File: src/rtl/lsu_if.sv
// Data-bus bundle between the load/store unit and memory.
// Master drives request/address/data, slave answers with gnt/rvalid/rdata.
interface lsu_if #(
  parameter int AW = 32,
  parameter int DW = 32
);
  logic          bus_req;
  logic          bus_gnt;
  logic [AW-1:0] bus_addr;
  logic          bus_we;
  logic [3:0]    bus_be;
  logic [DW-1:0] bus_wdata;
  logic          bus_rvalid;
  logic [DW-1:0] bus_rdata;

  modport master (
    output bus_req, bus_addr, bus_we, bus_be, bus_wdata,
    input  bus_gnt, bus_rvalid, bus_rdata
  );

  modport slave (
    input  bus_req, bus_addr, bus_we, bus_be, bus_wdata,
    output bus_gnt, bus_rvalid, bus_rdata
  );
endinterface

File: src/rtl/lsu.sv
// Load/store unit: one req/gnt/rvalid transaction per EX op, aligned loads.
// Define LSU_MISALIGN_TRAP_EN to trap misaligned half/word accesses.
module lsu #(
  parameter int AW = 32,
  parameter int DW = 32
) (
  input  logic          clk,
  input  logic          rst_n,
  input  logic          mem_valid,
  output logic          mem_ready,
  input  logic          mem_we,
  input  logic [1:0]    mem_size,
  input  logic          mem_sign,
  input  logic [AW-1:0] mem_addr,
  input  logic [DW-1:0] mem_wdata,
  input  logic [4:0]    mem_rd,
  lsu_if.master         bus,
  output logic          wb_valid,
  output logic [4:0]    wb_rd,
  output logic [DW-1:0] wb_data,
  output logic          stall,
  output logic          misalign_err
);

  typedef enum logic [1:0] {
    IDLE,
    REQ,
    WAIT
  } state_t;

  state_t state;

  logic [1:0]    addr_q;
  logic [1:0]    size_q;
  logic          sign_q;
  logic [4:0]    rd_q;

  logic [3:0]    be_n;
  logic [DW-1:0] wdata_n;
  logic [1:0]    off;
  logic [DW-1:0] shifted;
  logic [DW-1:0] ld_data;

  assign mem_ready = (state == IDLE);
  assign stall     = (state != IDLE);

  always_comb begin
    be_n    = 4'b1111;
    wdata_n = mem_wdata;
    unique case (mem_size)
      2'b00: begin
        be_n    = 4'b0001 << mem_addr[1:0];
        wdata_n = {4{mem_wdata[7:0]}};
      end
      2'b01: begin
        be_n    = 4'b0011 << {mem_addr[1], 1'b0};
        wdata_n = {2{mem_wdata[15:0]}};
      end
      default: begin
        be_n    = 4'b1111;
        wdata_n = mem_wdata;
      end
    endcase
  end

  // Half ignores addr[0], word ignores both low bits.
  always_comb begin
    off     = 2'b00;
    ld_data = '0;
    unique case (size_q)
      2'b00:   off = addr_q;
      2'b01:   off = {addr_q[1], 1'b0};
      default: off = 2'b00;
    endcase
    shifted = bus.bus_rdata >> {off, 3'b000};
    unique case (size_q)
      2'b00:   ld_data = {{24{sign_q & shifted[7]}}, shifted[7:0]};
      2'b01:   ld_data = {{16{sign_q & shifted[15]}}, shifted[15:0]};
      default: ld_data = shifted;
    endcase
  end

`ifdef LSU_MISALIGN_TRAP_EN
  logic mis_n;
  assign mis_n = ((mem_size == 2'b01) & mem_addr[0])
               | (mem_size[1] & (|mem_addr[1:0]));
`else
  assign misalign_err = 1'b0;
`endif

  always_ff @(posedge clk or negedge rst_n) begin
    if (!rst_n) begin
      state         <= IDLE;
      bus.bus_req   <= 1'b0;
      bus.bus_we    <= 1'b0;
      bus.bus_be    <= 4'b0000;
      bus.bus_addr  <= '0;
      bus.bus_wdata <= '0;
      addr_q        <= 2'b00;
      size_q        <= 2'b00;
      sign_q        <= 1'b0;
      rd_q          <= 5'd0;
      wb_valid      <= 1'b0;
      wb_rd         <= 5'd0;
      wb_data       <= '0;
`ifdef LSU_MISALIGN_TRAP_EN
      misalign_err  <= 1'b0;
`endif
    end else begin
      wb_valid <= 1'b0;
`ifdef LSU_MISALIGN_TRAP_EN
      misalign_err <= 1'b0;
`endif
      unique case (state)
        IDLE: begin
`ifdef LSU_MISALIGN_TRAP_EN
          if (mem_valid && mis_n) misalign_err <= 1'b1;
          else
`endif
          if (mem_valid) begin
            bus.bus_req   <= 1'b1;
            bus.bus_we    <= mem_we;
            bus.bus_be    <= be_n;
            bus.bus_addr  <= {mem_addr[AW-1:2], 2'b00};
            bus.bus_wdata <= wdata_n;
            addr_q        <= mem_addr[1:0];
            size_q        <= mem_size;
            sign_q        <= mem_sign;
            rd_q          <= mem_rd;
            state         <= REQ;
          end
        end
        REQ: begin
          if (bus.bus_gnt) begin
            bus.bus_req <= 1'b0;
            state       <= bus.bus_we ? IDLE : WAIT;
          end
        end
        WAIT: begin
          if (bus.bus_rvalid) begin
            wb_valid <= 1'b1;
            wb_data  <= ld_data;
            wb_rd    <= rd_q;
            state    <= IDLE;
          end
        end
        default: state <= IDLE;
      endcase
    end
  end

endmodule

File: src/flat_wrapper.sv
// flat-port wrapper written by rule: the top's interface ports become plain ports
module lsu_flat 
#(
  parameter int AW = 32,
  parameter int DW = 32
)
  (clk, rst_n, mem_valid, mem_ready, mem_we, mem_size, mem_sign, mem_addr, mem_wdata, mem_rd, wb_valid, wb_rd, wb_data, stall, misalign_err, bus_bus_req, bus_bus_addr, bus_bus_we, bus_bus_be, bus_bus_wdata, bus_bus_gnt, bus_bus_rvalid, bus_bus_rdata);
  lsu_if #(.AW(AW), .DW(DW)) bus_i ();
  input  logic clk;
  input  logic rst_n;
  input  logic mem_valid;
  output logic mem_ready;
  input  logic mem_we;
  input  logic [1:0] mem_size;
  input  logic mem_sign;
  input  logic [AW-1:0] mem_addr;
  input  logic [DW-1:0] mem_wdata;
  input  logic [4:0] mem_rd;
  output logic wb_valid;
  output logic [4:0] wb_rd;
  output logic [DW-1:0] wb_data;
  output logic stall;
  output logic misalign_err;
  output wire logic [$bits(bus_i.bus_req)-1:0] bus_bus_req;
  output wire logic [$bits(bus_i.bus_addr)-1:0] bus_bus_addr;
  output wire logic [$bits(bus_i.bus_we)-1:0] bus_bus_we;
  output wire logic [$bits(bus_i.bus_be)-1:0] bus_bus_be;
  output wire logic [$bits(bus_i.bus_wdata)-1:0] bus_bus_wdata;
  input wire logic [$bits(bus_i.bus_gnt)-1:0] bus_bus_gnt;
  input wire logic [$bits(bus_i.bus_rvalid)-1:0] bus_bus_rvalid;
  input wire logic [$bits(bus_i.bus_rdata)-1:0] bus_bus_rdata;
  assign bus_bus_req = bus_i.bus_req;
  assign bus_bus_addr = bus_i.bus_addr;
  assign bus_bus_we = bus_i.bus_we;
  assign bus_bus_be = bus_i.bus_be;
  assign bus_bus_wdata = bus_i.bus_wdata;
  assign bus_i.bus_gnt = bus_bus_gnt;
  assign bus_i.bus_rvalid = bus_bus_rvalid;
  assign bus_i.bus_rdata = bus_bus_rdata;
  lsu #(.AW(AW), .DW(DW)) u_core (.clk(clk), .rst_n(rst_n), .mem_valid(mem_valid), .mem_ready(mem_ready), .mem_we(mem_we), .mem_size(mem_size), .mem_sign(mem_sign), .mem_addr(mem_addr), .mem_wdata(mem_wdata), .mem_rd(mem_rd), .bus(bus_i), .wb_valid(wb_valid), .wb_rd(wb_rd), .wb_data(wb_data), .stall(stall), .misalign_err(misalign_err));
endmodule
File: config.mk
export PLATFORM = ihp-sg13g2
export DESIGN_NAME = lsu_flat
export DESIGN_NICKNAME = d
export VERILOG_FILES = /design/src/rtl/lsu_if.sv /design/src/rtl/lsu.sv /design/src/flat_wrapper.sv
export SDC_FILE = /design/constraint.sdc
export NUM_CORES = 1
export LEC_CHECK = 0
export BUFFER_PORTS_ARGS = -buffer_cell sg13g2_buf_4
export CORE_MARGIN = 22
export CORE_UTILIZATION = 50
export DETAILED_ROUTE_END_ITERATION = 8
export PLACE_DENSITY = 0.86
export SLEW_MARGIN = 30
export SYNTH_ARGS = -nofsm -noshare
export SYNTH_HDL_FRONTEND = slang
export SYNTH_SLANG_ARGS = --single-unit
File: constraint.sdc
create_clock -name clk -period 1.4 [get_ports clk]
set_input_delay 0.42 -clock clk [delete_from_list [all_inputs] [get_ports clk]]
set_output_delay 0.42 -clock clk [all_outputs]
set_load 0.005 [all_outputs]
==> results of run 1 <==
-- final timing paths --
| kind | from | to | cells past startpoint |
|---|---|---|---|
| setup / recovery | u_core.addr_q[0]$_DFFE_PN0P_ | u_core.wb_data[31]$_DFFE_PN0P_ | 6 |
| hold / removal | bus_bus_rdata[16] | u_core.wb_data[16]$_DFFE_PN0P_ | 3 |
| setup reg to reg | u_core.addr_q[0]$_DFFE_PN0P_ | u_core.wb_data[31]$_DFFE_PN0P_ | 6 |
| hold reg to reg | u_core.bus.bus_wdata[12]$_DFFE_PN0P_ | u_core.bus.bus_wdata[12]$_DFFE_PN0P_ | 2 |
| max in group asynchronous | rst_n | u_core.bus.bus_wdata[24]$_DFFE_PN0P_ | 3 |
| min in group asynchronous | rst_n | u_core.wb_data[7]$_DFFE_PN0P_ | 2 |
-- sequential cells by signal (all words and copies together) (netlist names), 2 cells and up --
name,count
u_core.addr_q,2
u_core.bus.bus_addr,30
u_core.bus.bus_be,4
u_core.bus.bus_wdata,32
u_core.rd_q,5
u_core.size_q,2
u_core.state,2
u_core.wb_data,32
u_core.wb_rd,5
-- metal layers --
layer | GRT usage | vias up | part of all wire
Metal2 | 0.2585 | 2174 | 0.52
Metal4 | 0.001215 | 0 | 0.041
Metal5 | 0 | - | 0
Metal3 | 0.1582 | 176 | 0.44
Metal1 | - | 2345 | -
-- worst reg2reg max path, stage delays in order, from the launching register on --
cell and delay [ns]:
sg13g2_dfrbpq_1 0.18, sg13g2_nor2b_2 0.15, sg13g2_mux2_1 0.18, sg13g2_a221oi_1 0.18, sg13g2_a21o_1 0.26, sg13g2_buf_2 0.15
sg13g2_a22oi_1 0.07
-- repair_timing --
action	4_1_cts	5_1_grt
gates resized for setup	0	1
setup buffers	0	2
setup endpoints to repair	0	2
-- final cells by class --
type	instances	area, um^2	share of cell area
sequential	118	5781	0.3948
clock inverter	10	54.43	0.003718
tie	3	21.77	0.001487
inverter	27	147.0	0.01004
multi-input combinational	286	3338	0.2280
timing repair buffer	292	3794	0.2591
clock buffer	49	1504	0.1027
-- cells in the final DEF, fill, tap and decap left out, types with 17 or more instances in the layout --
master / instances
sg13g2_inv_1: 37
sg13g2_a21oi_1: 37
sg13g2_a22oi_1: 17
sg13g2_mux2_1: 60
sg13g2_buf_2: 17
sg13g2_nor2b_1: 19
sg13g2_buf_1: 51
sg13g2_buf_4: 222
sg13g2_o21ai_1: 42
sg13g2_buf_8: 35
sg13g2_nand2_1: 55
sg13g2_dfrbpq_1: 118
-- cell families (layout without fill, tap and decap cells) --
| logic type | count (synthesis) | in the layout | share of synthesized area |
|---|---|---|---|
| buffers and inverters | 64 | 378 | 0.05523 |
| AND/OR/NAND/NOR | 112 | 112 | 0.09505 |
| AO/OA/AOI/OAI | 106 | 106 | 0.1081 |
| flip-flops | 118 | 118 | 0.5985 |
| multiplexers | 68 | 68 | 0.1424 |
| other | 1 | 3 | 0.0007514 |
-- per-stage QoR --
stage / hold slack, ns / std cells / power (uW) / instance area, um^2
after floorplan: 0.2701 / 471 / 9209 / 9674
after global placement: 0.2750 / 723 / 11730 / 13050
after detailed placement: 0.2843 / 724 / 11940 / 13060
after CTS: 0.2152 / 783 / 16720 / 14620
after global routing: 0.2056 / 785 / 17320 / 14640
final: 0.2338 / 785 / 16630 / 14640
-- power breakdown --
group	total (uW)	switching (uW)	internal [uW]
Combinational	4420	1660	2750
Clock	4720	1320	3400
Sequential	7490	680	6810
Total	16600	3660	13000
==> results, run 1 <==
- The effective utilization at floorplan is 0.5117.
- Entering global routing, the biggest net connects 17 pins.
- 221 I/O pins were placed.
- For this run, the number of Yosys warnings is 1.
- The DRC marker count from the first detailed-route iteration is 222.
- After layout, the worst setup slack is 0.1055 ns.
- The routed length on Metal2 is 13170 um.
- The die is 183.0 um tall.
- STA classifies the critical path startpoint as a register.
- In the final layout, the share of cells above drive strength 1 is 0.3745.
- Walking the worst path, the cells encountered are nor2b_2 > mux2_1 > a221oi_1 > a21o_1 > buf_2 > a22oi_1.
- The pre-antenna-repair detailed-routing pass consisted of 4 iterations.
- In this run the clock root is driven by a sg13g2_buf_8.
- At the later pin of the worst-skew pair, clock insertion delay measures 0.37 ns.
- After synthesis, the cell types taking the most area are sg13g2_dfrbpq_1, sg13g2_mux2_1, sg13g2_nand2_1.
- The detailed-route DRC error count is 0.
- The distinct cell type count of the synthesized netlist is 27.
- The all-layer global routing usage is 0.1016.
- The number of buffers and inverters on the critical path is 1.
- Summed over all failing endpoints, the final setup total negative slack is 0 ns.
- The required time of the critical path is 1.64 ns.
- The well-tap cell count is 0.
- Once detailed placement completed, the half-perimeter wirelength came to 20530 um.
- The share of synthesized area in the top cell type comes to 0.5985.
- The highest cell delay on the worst timing path is 0.26 ns.
- The flow ran to the end, but the final reports show violations.
- Clock tree synthesis found a total of 118 sinks.
- The netlist area before placement is 0.009660 mm^2.
- For the final database, setup skew stands at 0.01298 ns.
- The number of max-fanout violations in the final report is 1.
- The initial antenna violation count came to 0.
- The routed design uses 11340 um of Metal3 wire.
- Dividing the final minimum period by the clock period gives 0.9246.
- Ranked by instance count, the synthesized netlist is headed by sg13g2_dfrbpq_1, sg13g2_mux2_1, sg13g2_nand2_1.
- Among all cell types in the netlist, the one instantiated most often is sg13g2_dfrbpq_1.
- The area of the core is 0.01888 mm^2.
- The detailed-route via count is 4695.
- The layout has 677 filler cells.
- The detailed-route wire length per cell is 32.57 um.
- The count of nets left with antenna violations once routing finished came out at 0.
- The analysis attributes to cell leakage a power of 0.4318 uW.
- The power density over cell area is 1136 mW/mm^2.
- STA classifies the critical path endpoint as a register.
- The number of max-slew violations in the final report was 0.
- The transition time at the pin with the least slew margin is 0.3645 ns.
- The remaining global-route overflow is 0.
- The final number of hold-violating endpoints is 0.
- Summed over all instances, the cell type with the most area after synthesis is sg13g2_dfrbpq_1.
- The wire length of the first global-routing pass is 37450 um.
- The clock tree from TritonCTS is done.
- Across the run, the number of max-cap violations was 0.
- The number of global-route vias before repair was 4939.
- The register bit total from synthesis is 118.
- Setup repair after global routing left no endpoint under its margin.
- The H-tree was split into 5 levels.
- The number of vias per cell is 5.981.
- The core utilization of the finished layout is 0.7756.
- The area growth from synthesis to layout is 51.56%.
- The maximum buffer depth of the clock tree is 3.
- The type of the tightest min-delay check is input pin to register.
- The die span in x is 183.0 um.
- Based on the critical path, the design can be clocked at up to 772.5 MHz.
- The final reports fail on fanout limit.
- Of all nets on the critical path, the largest fanout is 8.
- The per-instance average area after synthesis is 20.60 um^2.
- The weighted congestion reported at the end of routability-driven placement is 0.6320.
- The share of the Yosys chip area taken by registers is 0.5985.
- The quantity of hold-fixing buffers added after cts is 0.
- Among all flip-flop cells after synthesis, the most frequent one is sg13g2_dfrbpq_1.
- The smallest clock period supported by the final layout is computed as 1.295 ns.
- For this run, the post-layout net count is 887.
- The worst setup path is of the register to register kind.
- On the critical path, the stage with the largest delay is an instance of sg13g2_a21o_1.
- The dominant delay contributor by cell family on the critical path is compound AO/OA/AOI/OAI gates.
- Synthesis handed over a netlist of 469 instances.
- The row count is 36.
- The peak supply drop is 0.01885 V.
- The clock slew seen by the registers of the worst setup and hold paths is 0.02 ns.
- The die covers 0.03349 mm^2.
- The worst slew margin relative to its limit is 0.8546.
- Setup slack on the worst reg-to-reg path comes out at 0.11 ns.
- Port buffering added 217 buffers.
- Summed over all layers, the routed wires come to 25570 um.
- At the placement stage, the worst setup path has a slack of 0.03507 ns.
- After detailed routing, the Metal4 layer carries 1058 um of wire.
- The data arrival time of the worst path is 1.53 ns.
- The final antenna diode count is 0.
- Buffers inserted during clock tree synthesis total 49.
- Setup violations remaining at the end of the flow were counted as 0.
No activity file was read; power rests on OpenSTA's default activity.
==> run 2, diff against run 1 <==
--- a/config.mk
+++ b/config.mk
@@ -5,11 +5,11 @@
 export SDC_FILE = /design/constraint.sdc
 export NUM_CORES = 1
 export LEC_CHECK = 0
-export BUFFER_PORTS_ARGS = -buffer_cell sg13g2_buf_4
 export CORE_MARGIN = 22
 export CORE_UTILIZATION = 50
 export DETAILED_ROUTE_END_ITERATION = 8
-export PLACE_DENSITY = 0.86
+export DONT_BUFFER_PORTS = 1
+export PLACE_DENSITY = 0.72
 export SLEW_MARGIN = 30
 export SYNTH_ARGS = -nofsm -noshare
 export SYNTH_HDL_FRONTEND = slang
==> results, run 2 (same netlist as run 1, synthesis figures left out) <==
- Leaving out fill and tap cells, the most frequent cell in the layout is sg13g2_dfrbpq_1.
- The number of max-slew violations in the final report is 0.
- After detailed routing, the number of remaining DRC violations is 0.
- TritonCTS built the clock tree.
- The clock root buffer master is sg13g2_buf_8.
- The detailed-route via count is 3639.
- The clock period could shrink to 1.289 ns.
- The number of buffer and inverter stages on the critical path is 1.
- Across the whole layout, storage elements account for 0.005781 mm^2.
- The internal power consumption is 11460 uW.
- The transition time at the pin with the least slew margin is 0.3563 ns.
- The number of global-route vias before repair is 3731.
- The largest registers in the layout are u_core.bus.bus_wdata (32), u_core.wb_data (32), u_core.bus.bus_addr (30).
- The core utilization of the finished layout is 0.5917.
- The total area inside the core boundary comes to 0.01888 mm^2.
- The critical path's slowest cell is sg13g2_dfrbpq_1.
- The final reports fail on fanout limit.
- For this design the ratio of total power to cell area is 1309 mW/mm^2.
- In the finished design, the share of the clock period the worst path needs comes to 0.9210.
- In this run the remaining antenna-violating nets after routing total 0.
- The portion of total power attributed to combinational logic is 0.147.
- Dividing the detail-routed wire length by the instance count gives 40.13 um.
- Entering global routing, the biggest net connects 119 pins.
- The total I/O pin count is 221.
- In this run the worst path has a maximum fanout of 8.
- After detailed routing, the number of vias per cell comes to 6.866.
- The analysis attributes to net switching a power of 3159 uW.
- The type of the tightest min-delay check is input pin to register.
- The all-layer global routing usage is 0.08438.
- The leakage dissipation is 0.5733 uW.
- The clock reaches the later pin of the worst-skew pair after 0.36 ns.
- Summing all multi-input logic gate instances after layout gives 0.003342 mm^2.
- The design draws 14620 uW.
- Once detailed placement completed, the half-perimeter wirelength came to 16350 um.
- The share of total power dissipated in the clock network is 0.323.
- The critical path startpoint category is a register.
- The worst slew margin relative to its limit is 0.8579.
- Across the placement rows, the number of tap cells is 0.
- Of the cells placed in the final design, the portion with a size suffix greater than 1 is 0.1264.
- In this run the post-CTS setup repair buffer count came out at 0.
- The final worst clock skew is 0.006055 ns.
- The layout has 926 filler cells.
- The net count of the finished layout is 632.
- The effective utilization at floorplan is 0.5117.
- After global routing the overflow that remains totals 0.
- Max-cap violations in this run came to 0.
- The weighted congestion reported at the end of routability-driven placement is 0.6039.
- The final number of hold-violating endpoints is 0.
- STA classifies the critical path endpoint as a register.
- The worst-case IR drop observed on VDD is 0.009783 V.
- The maximum buffer depth of the clock tree is 3.
- From left edge to right edge, the die measures 183.0 um.
- The setup path with the least slack is of type register to register.
- For this run, the slowest stage of the critical path takes 0.22 ns.
- The row count is 36.
- The part of the total power dissipated in sequential elements is 0.529.
- The final count of negative-setup-slack endpoints is 0.
- Setup repair after global routing left no endpoint under its margin.
- The sum of negative setup slack is 0 ns.
- The final antenna diode count is 0.
- The first TritonRoute pass finished after 4 iterations.
- For this block, the routed nets add up to 21270 um of wire.
- The clock slew seen by the registers of the worst setup and hold paths is 0.02 ns.
- TritonCTS created 49 clock buffers.
- On the critical path the largest part of the delay comes from compound AO/OA/AOI/OAI gates.
- The tree built by TritonCTS fans out to 118 sinks.
- The die is 183.0 um tall.
- The wire length of the first global-routing pass is 30480 um.
- Of the total power, the share spent switching nets is 0.2160.
- The level count of the clock H-tree is 5.
- The highest clock rate is 775.6 MHz.
- The run finished, with violations left.
- The DRC marker count from the first detailed-route iteration is 181.
- In this run the tool buffered the top-level ports with 0 buffer cells.
- At the worst endpoint, the required time is 1.63 ns.
- The initial antenna violation count came to 0.
- The number of max-fanout violations in the final report was 1.
- The library cells used most frequently in the layout, excluding fill and tap cells, are sg13g2_dfrbpq_1, sg13g2_mux2_1, sg13g2_nand2_1, sg13g2_o21ai_1.
- The signal on the critical path passes through nor2b_2 > mux2_1 > a221oi_1 > a21o_1 > buf_1 > a22oi_1.
- The floorplan step defined a die boundary enclosing 0.03349 mm^2.
- The data arrival time of the worst path is 1.52 ns.
- From synthesis to final layout, the design area changed by 15.63%.
-- run 2: final timing paths --
check	start	depth (start not counted)	endpoint	slack (ns)
worst max-delay path	u_core.size_q[0]$_DFFE_PN0P_	6	u_core.wb_data[29]$_DFFE_PN0P_	0.11
worst min-delay path	bus_bus_rdata[21]	2	u_core.wb_data[21]$_DFFE_PN0P_	0.16
worst max register to register	u_core.size_q[0]$_DFFE_PN0P_	6	u_core.wb_data[29]$_DFFE_PN0P_	0.11
worst min register to register	u_core.bus.bus_wdata[15]$_DFFE_PN0P_	2	u_core.bus.bus_wdata[15]$_DFFE_PN0P_	0.30
max in group asynchronous	rst_n	0	u_core.rd_q[4]$_DFFE_PN0P_	1.17
min in group asynchronous	rst_n	0	u_core.bus.bus_addr[23]$_DFFE_PN0P_	0.17
-- run 2: repair_timing --
item                                    in CTS  in global routing
resized for setup                            1                  2
endpoints found under the setup margin       6                  9
hold buffers                                 0                  0
pin swaps                                    0                  0
-- run 2: power groups by stage --
stage	Clock (uW)	Combinational, uW	Sequential (uW)
6_report	4730	2150	7740
5_1_grt	4920	2370	7930
4_1_cts	4760	2150	7820
3_5_place_dp	0	2150	7820
3_3_place_gp	0	2050	7820
2_1_floorplan	0	1890	7320
-- run 2: layer usage --
| metal | global-route usage | vias to the layer above | routed length [um] |
|---|---|---|---|
| Metal1 | - | 1835 | - |
| Metal2 | 0.2077 | 1722 | 10980 |
| Metal3 | 0.1367 | 80 | 9841 |
| Metal4 | 0.0009448 | 2 | 443 |
| Metal5 | 0 | - | 7 |
-- run 2: cell type report --
cell class / count / area share
timing repair buffer: 37 / 0.02859
clock inverter: 10 / 0.004873
multi-input combinational: 286 / 0.2992
inverter: 27 / 0.01316
clock buffer: 49 / 0.1347
sequential: 118 / 0.5175
tie: 3 / 0.001949
-- run 2: metrics by stage --
step	cell area [um^2]	hold slack, ns	setup slack, ns	cells
2_1_floorplan	9674	0.2701	0.2104	471
3_3_place_gp	9596	0.2901	0.1713	470
3_5_place_dp	9604	0.3003	-0.01028	471
4_1_cts	11170	0.1335	0.05749	530
5_1_grt	11170	0.1277	0.0004071	530
6_report	11170	0.1585	0.1106	530
==> run 3, diff against run 2 <==
--- a/config.mk
+++ b/config.mk
@@ -5,11 +5,11 @@
 export SDC_FILE = /design/constraint.sdc
 export NUM_CORES = 1
 export LEC_CHECK = 0
+export BUFFER_PORTS_ARGS = -buffer_cell sg13g2_buf_2
 export CORE_MARGIN = 22
 export CORE_UTILIZATION = 50
 export DETAILED_ROUTE_END_ITERATION = 8
-export DONT_BUFFER_PORTS = 1
-export PLACE_DENSITY = 0.72
+export PLACE_DENSITY = 0.86
 export SLEW_MARGIN = 30
 export SYNTH_ARGS = -nofsm -noshare
 export SYNTH_HDL_FRONTEND = slang
==> results, run 3 (same netlist as run 1, synthesis figures left out) <==
- The clock net in this run drives a total of 118 sinks.
- The number of buffers and inverters on the critical path is 1.
- The detailed-route wire length per cell is 32.05 um.
- The number of buffers added for setup after CTS is 0.
- Dividing the final minimum period by the clock period gives 0.9248.
- In the global route stage, overall resource usage came out at 0.1007.
- The sum of negative setup slack is 0 ns.
- The type of the tightest min-delay check is input pin to register.
- The worst reg2reg path depth is 6.
- The effective utilization at floorplan is 0.5117.
- For this block, wires on Metal2 add up to 13370 um.
- The startpoint identified for the worst register-to-register timing path is u_core.addr_q[0]$_DFFE_PN0P_.
- Leaving out fill and tap cells, the most frequent cell in the layout is sg13g2_buf_2.
- The capturing instance or port of the critical path is u_core.wb_data[23]$_DFFE_PN0P_.
- The placed instances occupy a cell area of 0.01191 mm^2.
- The number of maximum-capacitance constraint violations is 0.
- The remaining global-route overflow is 0.
- After clock tree synthesis, the clock-pin slew on the worst setup and hold paths is 0.02 ns.
- The floorplan step defined a die boundary enclosing 0.03349 mm^2.
- The quantity of I/O buffers inserted on ports is 217.
- Leaving out fill and tap cells, the most frequent cells in the layout are sg13g2_buf_2, sg13g2_dfrbpq_1, sg13g2_mux2_1, sg13g2_buf_1, sg13g2_nand2_1.
- The clock reaches the later pin of the worst-skew pair after 0.37 ns.
- In the final layout, the registers with the most flip-flops are u_core.bus.bus_wdata (32), u_core.wb_data (32), u_core.bus.bus_addr (30).
- The clock period could shrink to 1.295 ns.
- Walking the worst path, the cells encountered are nor2b_2 > mux2_1 > a221oi_1 > a21o_1 > buf_2 > a22oi_1.
- In this run the vertical extent of the chip is 183.0 um.
- The filler cells instantiated in the layout total 762.
- The DRC marker count from the first detailed-route iteration is 275.
- The detailed-route DRC error count is 0.
- For the worst setup path, the data arrival time is 1.53 ns.
- The highest net fanout along the worst path is 5.
- The final number of hold-violating endpoints is 0.
- The first TritonRoute pass finished after 4 iterations.
- The design received a total of 0 well taps at floorplan.
- The pin count of the biggest net entering global routing is 17.
- The cell family contributing the most delay on the critical path is compound AO/OA/AOI/OAI gates.
- Clock tree synthesis inserted a total of 49 buffers.
- The row count is 36.
- Measured against its own limit, the worst slew margin works out to 0.8492.
- With fillers left out, the area of the finished cells amounts to 0.01348 mm^2.
- The detailed-route via count is 4639.
- In this run the static leakage power is 0.4708 uW.
- The total number of cells along the worst setup path is 6.
- The number of vias per cell is 5.917.
- The number of global-route vias before repair is 4820.
- The final antenna diode count is 0.
- The number of max-slew violations in the final report is 0.
- The relative area change from synthesis to final layout is 39.59%.
- On the final layout, the worst clock skew is 0.009280 ns.
- The floorplan step set the die width to 183.0 um.
- The required time of the critical path is 1.63 ns.
- Once detail routing completed, the nets flagged for antenna violations numbered 0.
- The first global-routing pass estimated 37250 um of wire.
- The clock root buffer master is sg13g2_buf_8.
- The minimum setup slack among reg-to-reg paths is 0.11 ns.
- The category of the critical setup timing path is register to register.
- The weighted congestion reported at the end of routability-driven placement is 0.6468.
- The kind of end point of the critical path is a register.
- The checks that failed: fanout limit.
- The critical path's slowest cell is sg13g2_a21o_1.
- On the worst path, the slowest cell contributes a delay of 0.23 ns.
- Setup violations remaining at the end of the flow were counted as 0.
- The peak supply drop is 0.02168 V.
- The initial antenna violation count was 0.
- The area of the core is 0.01888 mm^2.
- The critical path startpoint category is a register.
- Summed over all nets, wire length on Metal4 after detailed routing comes to 884 um.
- After clock tree synthesis, the repair step resized 0 gates.
- The level count of the clock H-tree is 5.
- The number of max-fanout violations in the final report came to 1.
- The flow ran to the end, but the final reports show violations.
- During I/O placement, the number of pins put on the boundary was 221.
- The transition time at the pin with the least slew margin is 0.3782 ns.
- The layout cell share with drive strength beyond 1 is 0.3673.
- The most critical setup path has its startpoint at u_core.addr_q[0]$_DFFE_PN0P_.
- The uppermost signal routing layer after detailed routing is Metal4.
- Based on the critical path, the design can be clocked at up to 772.4 MHz.
- The clock tree from TritonCTS is done.
- The net count of the finished layout is 886.
- Power spread over the standard cell area amounts to 1180 mW/mm^2.
- Detailed routing placed a total of 10870 um of wire on Metal3.
- The maximum buffer depth of the clock tree is 3.
- Setup repair after global routing left no endpoint under its margin.
- The quantity of hold-fixing buffers added after cts is 0.
- In this run the critical register-to-register path is captured at u_core.wb_data[23]$_DFFE_PN0P_.
- The overall power consumption is 15910 uW.
- For this block, the routed nets add up to 25130 um of wire.
- Once detailed placement completed, the half-perimeter wirelength came to 19690 um.
## run 3: routing by layer
metal   GRT usage  vias to the layer above
Metal2     0.2577                     2171
Metal3     0.1538                      126
Metal4   0.003779                        0
Metal5          0                        -
Metal1          -                     2342
## run 3: worst min-delay path, delay by kind of cell
family | cells | cell delay (ns)
buf+inv | 1 | 0.06
simple gates | 1 | 0.04
compound gates | 1 | 0.04
## run 3: power breakdown
part	switching [uW]	internal, uW
clock	1350	3400
combinational	1650	2070
sequential	633	6810
total	3630	12300
## run 3: area by class of cell
cell class | instances | area [um^2] | share of cell area
timing repair buffer | 291 | 2638 | 0.1956
clock buffer | 49 | 1504 | 0.1115
multi-input combinational | 286 | 3338 | 0.2476
sequential | 118 | 5781 | 0.4287
clock inverter | 10 | 54.43 | 0.004037
inverter | 27 | 147.0 | 0.01090
tie | 3 | 21.77 | 0.001615
## run 3: worst min path at each step
stage	from	end	slack [ns]	cells past startpoint
6_report	bus_bus_rdata[19]	u_core.wb_data[19]$_DFFE_PN0P_	0.23	3
5_1_grt	mem_rd[3]	u_core.rd_q[3]$_DFFE_PN0P_	0.20	2
4_1_cts	bus_bus_rdata[19]	u_core.wb_data[19]$_DFFE_PN0P_	0.23	3
3_5_place_dp	u_core.bus.bus_wdata[9]$_DFFE_PN0P_	u_core.bus.bus_wdata[9]$_DFFE_PN0P_	0.28	2
3_3_place_gp	u_core.bus.bus_wdata[9]$_DFFE_PN0P_	u_core.bus.bus_wdata[9]$_DFFE_PN0P_	0.27	2
2_1_floorplan	u_core.bus.bus_wdata[10]$_DFFE_PN0P_	u_core.bus.bus_wdata[10]$_DFFE_PN0P_	0.27	2
## run 3: through the flow
step	cells	hold WS [ns]	setup WS [ns]	utilization
floorplan	471	0.2701	0.2104	-
global placement	724	0.2732	0.09738	0.6310
detailed placement	724	0.2768	0.06141	0.6310
CTS	783	0.2255	0.09926	0.7136
global route	784	0.2012	0.0001168	0.7143
finish	784	0.2348	0.1053	0.7143
